**src/rtl/battery_f_sprite_fetch.sv**
```systemverilog
// ---------------------------------------------------------------------------
// battery_f_sprite_fetch
//
// Per-pixel sprite fetch stage for the flashing-battery pickup. For every
// pixel of the VGA stream it decides whether the pixel lies inside the
// battery's SPR_W x SPR_H bounding box and addresses the external synchronous
// sprite ROM. It then returns a latency-aligned palette index and hit flag to
// the palette lookup stage. Sprite position, presence and low-charge state are
// latched once per frame. A low charge makes the sprite blink with a
// half-period of BLINK_FRAMES frames.
//
// Ports
//   Clk          pixel clock
//   Reset_n      synchronous active-low reset
//   vsync_start  one-cycle start-of-frame pulse; loads the frame registers
//   pos_x/pos_y  sprite top-left corner (sampled on vsync_start)
//   enable       battery present (sampled on vsync_start)
//   low_charge   blink request (sampled on vsync_start)
//   pix_valid    draw_x/draw_y carry a real pixel this cycle
//   draw_x/y     current pixel coordinates
//   rom_addr     sprite ROM address (row-major, dy*SPR_W + dx)
//   rom_rd       ROM read strobe, high only for in-box visible pixels
//   rom_data     ROM output, valid one cycle after rom_addr
//   out_valid    output pixel slot valid (two cycles after the input)
//   out_hit      opaque sprite pixel
//   out_index    palette index, 0 whenever the pixel is not a sprite pixel
// ---------------------------------------------------------------------------
module battery_f_sprite_fetch #(
    parameter int SPR_W           = 32,
    parameter int SPR_H           = 32,
    parameter int ADDR_W          = 10,
    parameter int TRANSPARENT_IDX = 2,
    parameter int BLINK_FRAMES    = 30
) (
    input  logic              Clk,
    input  logic              Reset_n,
    input  logic              vsync_start,
    input  logic [9:0]        pos_x,
    input  logic [9:0]        pos_y,
    input  logic              enable,
    input  logic              low_charge,
    input  logic              pix_valid,
    input  logic [9:0]        draw_x,
    input  logic [9:0]        draw_y,
    output logic [ADDR_W-1:0] rom_addr,
    output logic              rom_rd,
    input  logic [3:0]        rom_data,
    output logic              out_valid,
    output logic              out_hit,
    output logic [3:0]        out_index
);

    localparam int XB     = $clog2(SPR_W);
    localparam int FCNT_W = (BLINK_FRAMES > 1) ? $clog2(BLINK_FRAMES) : 1;

    typedef enum logic {
        VISIBLE = 1'b0,
        HIDDEN  = 1'b1
    } blink_t;

    logic [9:0]        r_fx;
    logic [9:0]        r_fy;
    logic              r_fen;
    logic              r_flow;

    blink_t            r_state;
    blink_t            w_stateNext;
    logic [FCNT_W-1:0] r_fcnt;
    logic [FCNT_W-1:0] w_fcntNext;

    logic [10:0]       w_dx;
    logic [10:0]       w_dy;
    logic              w_inBox;
    logic              w_hit1;
    logic [ADDR_W-1:0] w_addr;

    logic [ADDR_W-1:0] r_romAddr;
    logic              r_romRd;
    logic              r_v1;
    logic              r_hit1;
    logic              r_v2;
    logic              r_hit2;
    logic              r_outValid;
    logic              r_outHit;
    logic [3:0]        r_outIndex;

    // Frame registers. They change only at the start of a frame, so the
    // pixel sampled alongside vsync_start still sees the previous frame's
    // position and flags.
    always_ff @(posedge Clk) begin
        if (!Reset_n) begin
            r_fx   <= '0;
            r_fy   <= '0;
            r_fen  <= 1'b0;
            r_flow <= 1'b0;
        end else if (vsync_start) begin
            r_fx   <= pos_x;
            r_fy   <= pos_y;
            r_fen  <= enable;
            r_flow <= low_charge;
        end
    end

    // Blink state register. It only moves on vsync_start, so visibility is
    // constant across a whole frame.
    always_ff @(posedge Clk) begin
        if (!Reset_n) begin
            r_state <= VISIBLE;
            r_fcnt  <= '0;
        end else begin
            r_state <= w_stateNext;
            r_fcnt  <= w_fcntNext;
        end
    end

    // Blink next-state logic. The incoming low_charge value decides the
    // behaviour, so the latching frame already counts as the first blink
    // frame. Dropping low_charge snaps straight back to VISIBLE.
    always_comb begin
        w_stateNext = r_state;
        w_fcntNext  = r_fcnt;
        if (vsync_start) begin
            if (!low_charge) begin
                w_stateNext = VISIBLE;
                w_fcntNext  = '0;
            end else if (r_fcnt == FCNT_W'(BLINK_FRAMES - 1)) begin
                w_fcntNext  = '0;
                w_stateNext = (r_state == VISIBLE) ? HIDDEN : VISIBLE;
            end else begin
                w_fcntNext  = r_fcnt + 1'b1;
            end
        end
    end

    // Box test. The differences are unsigned with one extra bit, so a pixel
    // left of or above the sprite wraps to a large value and fails the
    // range test. A sprite hanging off the 1023 edge is clipped rather than
    // aliased onto the opposite side of the screen.
    always_comb begin
        w_dx    = {1'b0, draw_x} - {1'b0, r_fx};
        w_dy    = {1'b0, draw_y} - {1'b0, r_fy};
        w_inBox = (w_dx < 11'(SPR_W)) && (w_dy < 11'(SPR_H));
        w_hit1  = pix_valid && r_fen && (r_state == VISIBLE) && w_inBox;
        w_addr  = {w_dy[ADDR_W-XB-1:0], w_dx[XB-1:0]};
    end

    // Stage 1: drive the ROM. Misses park the address at 0 and keep the
    // strobe low, so the ROM sees no activity for pixels outside the sprite.
    always_ff @(posedge Clk) begin
        if (!Reset_n) begin
            r_romAddr <= '0;
            r_romRd   <= 1'b0;
            r_v1      <= 1'b0;
            r_hit1    <= 1'b0;
        end else begin
            r_romAddr <= w_hit1 ? w_addr : '0;
            r_romRd   <= w_hit1;
            r_v1      <= pix_valid;
            r_hit1    <= w_hit1;
        end
    end

    // Stage 2: the ROM registers its address on this edge. Only the
    // qualifiers are delayed here to keep them aligned with rom_data.
    always_ff @(posedge Clk) begin
        if (!Reset_n) begin
            r_v2   <= 1'b0;
            r_hit2 <= 1'b0;
        end else begin
            r_v2   <= r_v1;
            r_hit2 <= r_hit1;
        end
    end

    // Stage 3: register the result. rom_data is masked with the delayed hit,
    // so leftover ROM output never leaks into bubbles or out-of-box pixels.
    // A transparent texel still reports its index but is not a hit.
    always_ff @(posedge Clk) begin
        if (!Reset_n) begin
            r_outValid <= 1'b0;
            r_outHit   <= 1'b0;
            r_outIndex <= '0;
        end else begin
            r_outValid <= r_v2;
            r_outHit   <= r_hit2 && (rom_data != 4'(TRANSPARENT_IDX));
            r_outIndex <= r_hit2 ? rom_data : 4'd0;
        end
    end

    assign rom_addr  = r_romAddr;
    assign rom_rd    = r_romRd;
    assign out_valid = r_outValid;
    assign out_hit   = r_outHit;
    assign out_index = r_outIndex;

endmodule

```
**config.mk**
```make
export PLATFORM = ihp-sg13g2
export DESIGN_NAME = battery_f_sprite_fetch
export DESIGN_NICKNAME = d
export VERILOG_FILES = /design/src/rtl/battery_f_sprite_fetch.sv
export SDC_FILE = /design/constraint.sdc
export NUM_CORES = 1
export LEC_CHECK = 0
export BUFFER_PORTS_ARGS = -buffer_cell sg13g2_buf_2
export CAP_MARGIN = 20
export CORE_MARGIN = 24
export CORE_UTILIZATION = 50
export DETAILED_ROUTE_END_ITERATION = 6
export PLACE_DENSITY = 0.75
export SLEW_MARGIN = 20
export SYNTH_ARGS = -nofsm -noshare
export SYNTH_HDL_FRONTEND = slang
export SYNTH_SLANG_ARGS = --single-unit
```
**constraint.sdc**
```tcl
create_clock -name Clk -period 1.72 [get_ports Clk]
set_input_delay 0.086 -clock Clk [delete_from_list [all_inputs] [get_ports Clk]]
set_output_delay 0.086 -clock Clk [all_outputs]
set_load 0.03 [all_outputs]
```
==> run metrics, run 1 <==
status finished clean; diode count 0; Sum Neg Setup Slack 0 ns; initial antenna violation count 0; Die Wd 148 µm; Worst setup SP type register; Critical Path RT 1.83 ns; worst-path fanout max 7; Rows 25; Layout area overhead 26.0%; DRT iter0 DRCs between 100 and 150; Arr. time, crit path 1.77 ns; CTS tree done; Slew @ Worst Pin 0.285 ns; fraction of layout cells with a size suffix above 1 0.191; RSZ-0062 raised after global routing yes; max-fanout violation count 0; Initial DRT Pass Iterations 4; clk sinks 47; critical path's top delay family simple AND/OR/NAND/NOR gates; Post-DRT Antenna Nets 0; number of top-level pins 67; Die Height 148 µm; Metal3 wire length 4.15 mm; Max Freq 599 MHz; largest net degree at the start of global routing 9; Buf+Inv Stages, Crit Path 2; WL/cell 20.2 µm; Final Max Tran Viols 0; Metal4 wire len ~100 µm; Crit Path Class register to register; post-synthesis sequential area ratio 0.465; first-pass GRT wire length 14.8 mm; leakage approximately 220 nW; wire length on Metal2 5.18 mm; worst hold path type primary input to register; CP cell instances nor2b_2, a21oi_2, o21ai_1, buf_2, nor3_2, or4_1, mux2_1, a221oi_1, buf_2, and4_1; Largest stage delay, worst path 0.25 ns; power per cell area 355 mW/mm²; Core Box Area 0.00939 mm²; Min Hold Slack 0.0256 ns; post-synthesis cell count 326; peak supply drop 4.64 mV; fin nets 518; Critical Path Most Common Cell buf_2; Post-Syn Area per Cell 15.2 µm²; final setup fails 0; clk buf depth 2; Min Clock Period, post-route approximately 1.7 ns; Synth Register Bits 47; # port buffers 66; grt total ovfl 0; Root Driver buf_4; Worst-path clk slew 0.05 ns; Final HPWL DP 7.67 mm; area of the mapped netlist 0.00496 mm²; Residual DRC 0; # H-tree levels 3; RePlAce Congestion 0.536; Total Routing Usage GR 0.0599; max_cap viols 0; Clk Latency, worst-skew pair roughly 0.23 ns; Worst slew margin 0.886; Via density 5.16; Post-Route WL 9.43 mm; Via Count 2411; vias in the first global route 2528; nature of the critical path endpoint register; crit share post-route 0.970; final hold vios 0; Initial Utilization 0.528; Fin Clk Skew a little under 0.007 ns; Yosys warning count 1; full die area 0.0218 mm²; tap cells 0; Num CTS Buffers 9; synth unique cells 30; slowest stage cell, crit path or4_1
cell usage after synthesis (all sizes together):
library cell	number	area, µm²
dfrbpq	47	2300
nand2	38	276
nand2b	37	341
a21oi	33	305
nor2	21	152
inv	19	103
nor2b	18	171
and2	13	118
xnor2	13	189
and4	11	160
buf	10	74.4
o21ai	10	90.7
xor2	9	131
nand3	8	72.6
nor3	7	63.5
a221oi	6	87.1
nand4	5	54.4
a21o	4	50.8
a22oi	3	32.5
mux2	3	54.4
nor4	3	32.7
or4	3	43.5
or2	2	18.1
and3	1	12.7
nand3b	1	12.7
tiehi	1	7.26
cell type report:
cell class                 count  area [µm²]
clock buffer                   9         131
clock inverter                 1        5.44
fill                         507        3150
inverter                      19         103
multi-input combinational    249        2490
sequential                    47        2300
tie                           47         341
timing repair buffer          95         862
layout by cell type, fill, tap and decap left out, drive strengths merged, types with 18 or more instances in the layout:
cell    synthesis  final
a21oi          33     33
nand2          38     38
nor2b          18     18
dfrbpq         47     47
inv            19     20
nor2           21     21
tiehi           1     47
buf            10     99
nand2b         37     37
flip-flops by register name, summed over array words and instances (netlist names), 4 cells and up:
| signal | flops |
|---|---|
| r_fx | 10 |
| r_fcnt | 5 |
| out_index | 4 |
| r_fy | 10 |
| rom_addr | 10 |
where the power goes:
part | total (mW) | switching (mW) | internal [mW]
Sequential | 1.52 | 0.0169 | 1.51
Combinational | 0.257 | 0.132 | 0.125
Clock | 0.431 | 0.237 | 0.194
metrics by stage:
stage | cells | setup WS, ns | power (mW) | utilization | cell area (µm²)
after floorplan | 372 | 0.168 | 1.70 | - | 5290
after global placement | 444 | 0.122 | 1.78 | 0.632 | 5930
after detailed placement | 444 | -0.0265 | 1.78 | 0.632 | 5930
after CTS | 456 | 0.00364 | 2.21 | 0.649 | 6090
after global routing | 467 | -0.0737 | 2.31 | 0.665 | 6240
final | 467 | 0.0516 | 2.21 | 0.665 | 6240
logic make-up (layout without fill, tap and decap cells):
logic type                after synthesis  count (layout)  synth area share
and+or+nand+nor                       168             168             0.308
AOI/OAI and AO/OA                      56              56             0.114
DFF                                    47              47             0.465
buffers and inverters                  29             124            0.0359
xor gates and xnor gates               22              22            0.0644
muxes                                   3               3            0.0110
other                                   1              47           0.00146
worst paths after layout:
kind,cells after the start,slack [ns],from,endpoint
worst max register to register,10,0.05,r_fx[0]$_SDFFE_PN0P_,rom_addr[8]$_SDFF_PN0_
worst min-delay path,3,0.03,pos_x[8],r_fx[8]$_SDFFE_PN0P_
worst min register to register,1,0.26,r_v2$_SDFF_PN0_,out_valid$_SDFF_PN0_
worst max-delay path,10,0.05,r_fx[0]$_SDFFE_PN0P_,rom_addr[8]$_SDFF_PN0_
tightest hold or removal path, delay by kind of cell:
family          cells  cell delay (ns)
buf+inv             1             0.06
compound gates      1             0.05
simple gates        1             0.03
layer usage:
metal,share of wire,vias to the layer above,global-route usage
Metal1,-,1370,-
Metal2,0.55,1020,0.147
Metal3,0.44,21,0.0982
Metal4,0.011,0,0
Metal5,0,-,0
repair_timing:
item,4_1_cts,5_1_grt
endpoints found under the setup margin,7,11
hold buffers,0,5
pin swaps,5,16
setup buffers,2,6
resized for setup,2,5
endpoints found under the hold margin,0,5
Power figures use the tool's default switching activity.
==> inputs of run 2 (changes only) <==
--- a/config.mk
+++ b/config.mk
@@ -11,7 +11,6 @@
 export CORE_UTILIZATION = 50
 export DETAILED_ROUTE_END_ITERATION = 6
 export PLACE_DENSITY = 0.75
-export SLEW_MARGIN = 20
 export SYNTH_ARGS = -nofsm -noshare
 export SYNTH_HDL_FRONTEND = slang
 export SYNTH_SLANG_ARGS = --single-unit
==> constraint.sdc (replaced) <==
create_clock -name Clk -period 1.6 [get_ports Clk]
set_input_delay 0.08 -clock Clk [delete_from_list [all_inputs] [get_ports Clk]]
set_output_delay 0.08 -clock Clk [all_outputs]
set_load 0.03 [all_outputs]
==> run metrics, run 2 (synthesis results as in run 1) <==
status finished with violations; failing checks setup timing; Post-Route WL 9.23 mm (-2.1%); max_cap viols 0 (unchanged); Max Freq 614 MHz (+2.5%); clk sinks 47 (unchanged); leakage 225 nW (+1.2%); final hold vios 0 (unchanged); Worst setup SP type register; # port buffers 66 (unchanged); post-route insts no fill 474 (+1.5%); Root Driver buf_4; CTS tree done; Min Clock Period, post-route 1.63 ns (-0.0410 ns); max-fanout violation count 0 (unchanged); slowest stage cell, crit path a221oi_1; grt total ovfl 0 (unchanged); Rows 25 (unchanged); post-route cell area 0.00626 mm² (+0.23%); Die Wd 148 µm (unchanged); Worst-path clk slew 0.05 ns (about the same); Fin Clk Skew 0.00810 ns (+0.00131 ns); Via Count 2421 (+0.41%); tap cells 0 (unchanged); power per cell area 379 mW/mm² (+6.8%); RePlAce Congestion 0.525 (-2.0%); Total Routing Usage GR 0.0589 (-0.000965); Clk Latency, worst-skew pair 0.23 ns (about the same); Core Box Area 0.00939 mm² (unchanged); critical path's top delay family compound AO/OA/AOI/OAI gates; Final WS setup -0.0274 ns (-0.0790 ns); number of top-level pins 67 (unchanged); Critical Path Most Common Cell o21ai_1; DRT iter0 DRCs 132 (+6.5%); peak supply drop 4.13 mV (-11%); Post-DRT Antenna Nets 0 (unchanged); largest net degree at the start of global routing 9 (unchanged); worst hold path type primary input to register; nature of the critical path endpoint register; # fillers 491 (-3.2%); CP cell instances nor2b_2, a21oi_2, o21ai_1, buf_2, o21ai_1, buf_1, nor2_2, o21ai_1, a221oi_1, buf_2, and4_1; commonest non-fill, non-tap cell in the layout buf_2; Buf+Inv Stages, Crit Path 3 (+1); WL/cell 19.5 µm (-3.6%); Largest stage delay, worst path 0.22 ns (-0.03 ns); Initial DRT Pass Iterations 4 (unchanged); Min Hold Slack 0.0190 ns (-0.00667 ns); Die Height 148 µm (unchanged); Initial Utilization 0.528 (unchanged); first-pass GRT wire length 14.6 mm (-1.8%); Layout area overhead 26.3%; Residual DRC 0 (unchanged); clk buf depth 2 (unchanged); Arr. time, crit path 1.74 ns (-0.03 ns); worst-path fanout max 7 (unchanged); vias in the first global route 2485 (-1.7%); Via density 5.11 (-1.1%); final setup fails 10 (+10); Sum Neg Setup Slack -0.190 ns (-0.190 ns); fin nets 525 (+1.4%); initial antenna violation count 0 (unchanged); crit share post-route 1.02 (+0.0471); Critical Path RT 1.71 ns (-0.12 ns); Crit Path Class register to register; RSZ-0062 raised after global routing yes; Inst Count DP 455 (+2.5%); Final Max Tran Viols 0 (unchanged); diode count 0 (unchanged); commonest non-fill, non-tap cells in the layout 68 x buf_2, 47 x tiehi, 46 x dfrbpq_1; full die area 0.0218 mm² (unchanged); Final HPWL DP 7.73 mm (+0.66%); # H-tree levels 3 (unchanged); fraction of layout cells with a size suffix above 1 0.175 (-0.0155); Num CTS Buffers 9 (unchanged); Power Total 2.37 mW (+7.0%); DP Area 0.00601 mm² (+1.3%); Worst slew margin 0.895 (+0.00882); Slew @ Worst Pin 0.263 ns (-0.0221 ns)
## run 2: cell types whose count changed in the layout (fill, tap and decap cells not counted)
cell	change
buf_1	+10
buf_2	-2
nand2b_2	-1
nor3_1	+2
nor2b_1	+1
dlygate4sd3_1	-1
nor3_2	-2
nor2b_2	-1
nand2b_1	+1
## run 2: final cells by class
class | count | area, µm² | share of cell area
Timing Repair Buffer | 102 | 900 | 0.144
Multi-Input combinational cell | 249 | 2470 | 0.395
Clock inverter | 1 | 5.44 | 0.000870
Tie cell | 47 | 341 | 0.0545
Sequential cell | 47 | 2300 | 0.368
Clock buffer | 9 | 131 | 0.0209
Inverter | 19 | 103 | 0.0165
## run 2: metrics by stage
stage,utilization,setup slack (ns)
final,0.666,-0.0274
after global routing,0.666,-0.168
after CTS,0.662,-0.0344
after detailed placement,0.640,-0.0425
after global placement,0.640,0.0239
after floorplan,-,0.0483
## run 2: path summary, 6_finish.rpt
kind,endpoint,start,slack [ns],depth (start not counted)
worst min register to register,r_v2$_SDFF_PN0_,r_v1$_SDFF_PN0_,0.26,1
worst max register to register,rom_addr[6]$_SDFF_PN0_,r_fx[0]$_SDFFE_PN0P_,-0.03,11
worst min-delay path,r_fen$_SDFFE_PN0P_,enable,0.02,3
worst max-delay path,rom_addr[6]$_SDFF_PN0_,r_fx[0]$_SDFFE_PN0P_,-0.03,11
## run 2: worst reg2reg max path, stage delays in order, from the launching register on
cell and delay (ns):
dfrbpq_1 0.19, nor2b_2 0.13, a21oi_2 0.06, o21ai_1 0.14, buf_2 0.12, o21ai_1 0.11
buf_1 0.10, nor2_2 0.05, o21ai_1 0.07, a221oi_1 0.22, buf_2 0.17, and4_1 0.15
## run 2: where the power goes
part           switching, mW  internal (mW)
sequential            0.0173           1.62
combinational          0.142          0.133
clock                  0.245          0.209
## run 2: per-layer routing
layer | part of all wire | track usage | wire, µm | up-vias
Metal5 | 0 | 0 | 0 | -
Metal2 | 0.56 | 0.146 | 5150 | 1013
Metal1 | - | - | - | 1386
Metal3 | 0.44 | 0.0950 | 4020 | 22
Metal4 | 0.0073 | 0 | 67 | 0
## run 2: what timing repair did
item / CTS / global route
setup endpoints to repair: 11 / 11
hold buffers: 2 / 2
resized for setup: 1 / 2
setup buffers: 5 / 0
hold endpoints to repair: 2 / 2
pin swaps: 14 / 2
==> inputs of run 3 (changes only) <==
==> constraint.sdc (replaced) <==
create_clock -name Clk -period 1.6 [get_ports Clk]
set_input_delay 0.32 -clock Clk [delete_from_list [all_inputs] [get_ports Clk]]
set_output_delay 0.32 -clock Clk [all_outputs]
set_load 0.03 [all_outputs]
==> run metrics, run 3 (synthesis results as in run 1) <==
status finished with violations; failing checks setup timing; Metal3 wire length 4.02 mm (about the same); Post-DRT Antenna Nets 0 (unchanged); CTS tree done; Rows 25 (unchanged); worst-path fanout max 5 (-2); Crit Path Class register to register; Arr. time, crit path 1.78 ns (+0.04 ns); Clk Latency, worst-skew pair 0.23 ns (about the same); nature of the critical path endpoint register; Core Box Area 0.00939 mm² (unchanged); Initial DRT Pass Iterations 4 (unchanged); power per cell area 374 mW/mm² (-1.2%); WL/cell 19.4 µm (-0.21%); Root Driver buf_4; flop-to-flop setup slack -0.07 ns (-0.05 ns); fraction of layout cells with a size suffix above 1 0.173 (-0.00164); fin nets 541 (+3.0%); CP startpoint r_fx[1]$_SDFFE_PN0P_; Min Clock Period, post-route 1.67 ns (+0.0459 ns); DP Area 0.00619 mm² (+3.0%); max_cap viols 0 (unchanged); worst hold path type primary input to register; Via density 5.08 (-0.63%); Worst-path clk slew 0.04 ns (about the same); Critical Path Most Common Cell a221oi_1; final core utilization 0.677 (+0.0102); Critical Path RT 1.70 ns (about the same); clk buf depth 2 (unchanged); final hold vios 0 (unchanged); clk sinks 47 (unchanged); Final WS setup -0.0733 ns (-0.0459 ns); # fillers 500 (+1.8%); post-route cell area 0.00635 mm² (+1.5%); commonest non-fill, non-tap cells in the layout 70 x buf_2, 47 x tiehi, 47 x buf_1; # H-tree levels 3 (unchanged); Worst setup SP type register; CTS Hold Bufs 0 (-2); crit share post-route 1.05 (+0.0287); number of top-level pins 67 (unchanged); Num CTS Buffers 9 (unchanged); CP cell instances nand2b_2, a221oi_1, nor2_1, nor3_1, or4_1, mux2_1, a221oi_1, buf_2, buf_1, and4_1; Post-Route WL 9.53 mm (+3.2%); Die Height 148 µm (unchanged); diode count 0 (unchanged); Slew @ Worst Pin 0.241 ns (-0.0218 ns); final setup fails 10 (unchanged); DRT iter0 DRCs 107 (-19%); Fin Clk Skew 0.00714 ns (-0.000964 ns); RSZ-0062 raised after global routing yes; Inst Count DP 477 (+4.8%); largest net degree at the start of global routing 9 (unchanged); Residual DRC 0 (unchanged); Largest stage delay, worst path 0.19 ns (-0.03 ns); Register-to-Register Path Depth 10 (-1); Metal4 wire len 208 µm (+210%); Initial Utilization 0.528 (unchanged); r2r endpoint rom_addr[1]$_SDFF_PN0_; commonest non-fill, non-tap cell in the layout buf_2; Via Count 2487 (+2.7%); initial antenna violation count 0 (unchanged); tap cells 0 (unchanged); max-fanout violation count 0 (unchanged); peak supply drop 3.67 mV (-11%); wire length on Metal2 5.30 mm (+3.0%); grt total ovfl 0 (unchanged); full die area 0.0218 mm² (unchanged); CP endpoint rom_addr[1]$_SDFF_PN0_; Power Total 2.37 mW (+0.28%); slowest stage cell, crit path dfrbpq_1; post-route insts no fill 490 (+3.4%); Min Hold Slack 0.250 ns (+0.231 ns); Die Wd 148 µm (unchanged); Sum Neg Setup Slack -0.566 ns (-0.376 ns); Layout area overhead 28.2%; Total Routing Usage GR 0.0628 (+0.00386); r2r startpoint r_fx[1]$_SDFFE_PN0P_; post-place setup slack -0.255 ns (-0.213 ns); leakage 214 nW (-5.0%); Final HPWL DP 7.99 mm (+3.4%); vias in the first global route 2556 (+2.9%); Final Max Tran Viols 0 (unchanged); Max Freq 598 MHz (-2.7%); Worst slew margin 0.904 (+0.00870); RePlAce Congestion 0.529 (+0.78%); first-pass GRT wire length 15.4 mm (+5.8%); # port buffers 66 (unchanged)
[run 3: worst max-delay path: cells and delay by family (launching register included)]
kind,cells,cell delay (ns)
buffers and inverters,2,0.23
multiplexers,1,0.17
AND/OR/NAND/NOR,5,0.62
AO/OA/AOI/OAI,2,0.34
flip-flops,1,0.19
[run 3: area by class of cell]
cell class                      count  area, µm²  share of cell area
Multi-Input combinational cell    249       2470               0.388
Clock buffer                        9        131              0.0206
Inverter                           19        103              0.0163
Clock inverter                      1       5.44            0.000857
Tie cell                           47        341              0.0537
Timing Repair Buffer              118       1000               0.157
Sequential cell                    47       2300               0.363
[run 3: power by group]
part,internal (mW),total [mW],switching [mW]
logic,0.136,0.281,0.145
clock network,0.209,0.455,0.246
registers,1.62,1.64,0.0177
[run 3: worst min-delay path by stage]
stage,startpoint,end,slack [ns],cells after the start
detailed placement,r_v2$_SDFF_PN0_,out_valid$_SDFF_PN0_,0.26,1
floorplan,r_v2$_SDFF_PN0_,out_valid$_SDFF_PN0_,0.25,1
global placement,r_v2$_SDFF_PN0_,out_valid$_SDFF_PN0_,0.25,1
finish,rom_data[3],out_index[3]$_SDFF_PN0_,0.25,2
global route,rom_data[1],out_index[1]$_SDFF_PN0_,0.22,2
CTS,rom_data[3],out_index[3]$_SDFF_PN0_,0.23,2
[run 3: repair_timing]
action	CTS	global route
setup endpoints to repair	11	11
setup buffers	2	1
resized for setup	0	1
pin swaps	12	5
[run 3: per-layer routing]
metal | vias up | part of all wire | global-route usage
Metal1 | 1416 | - | -
Metal2 | 1033 | 0.56 | 0.162
Metal3 | 38 | 0.42 | 0.0963
Metal4 | 0 | 0.022 | 0
Metal5 | - | 0 | 0
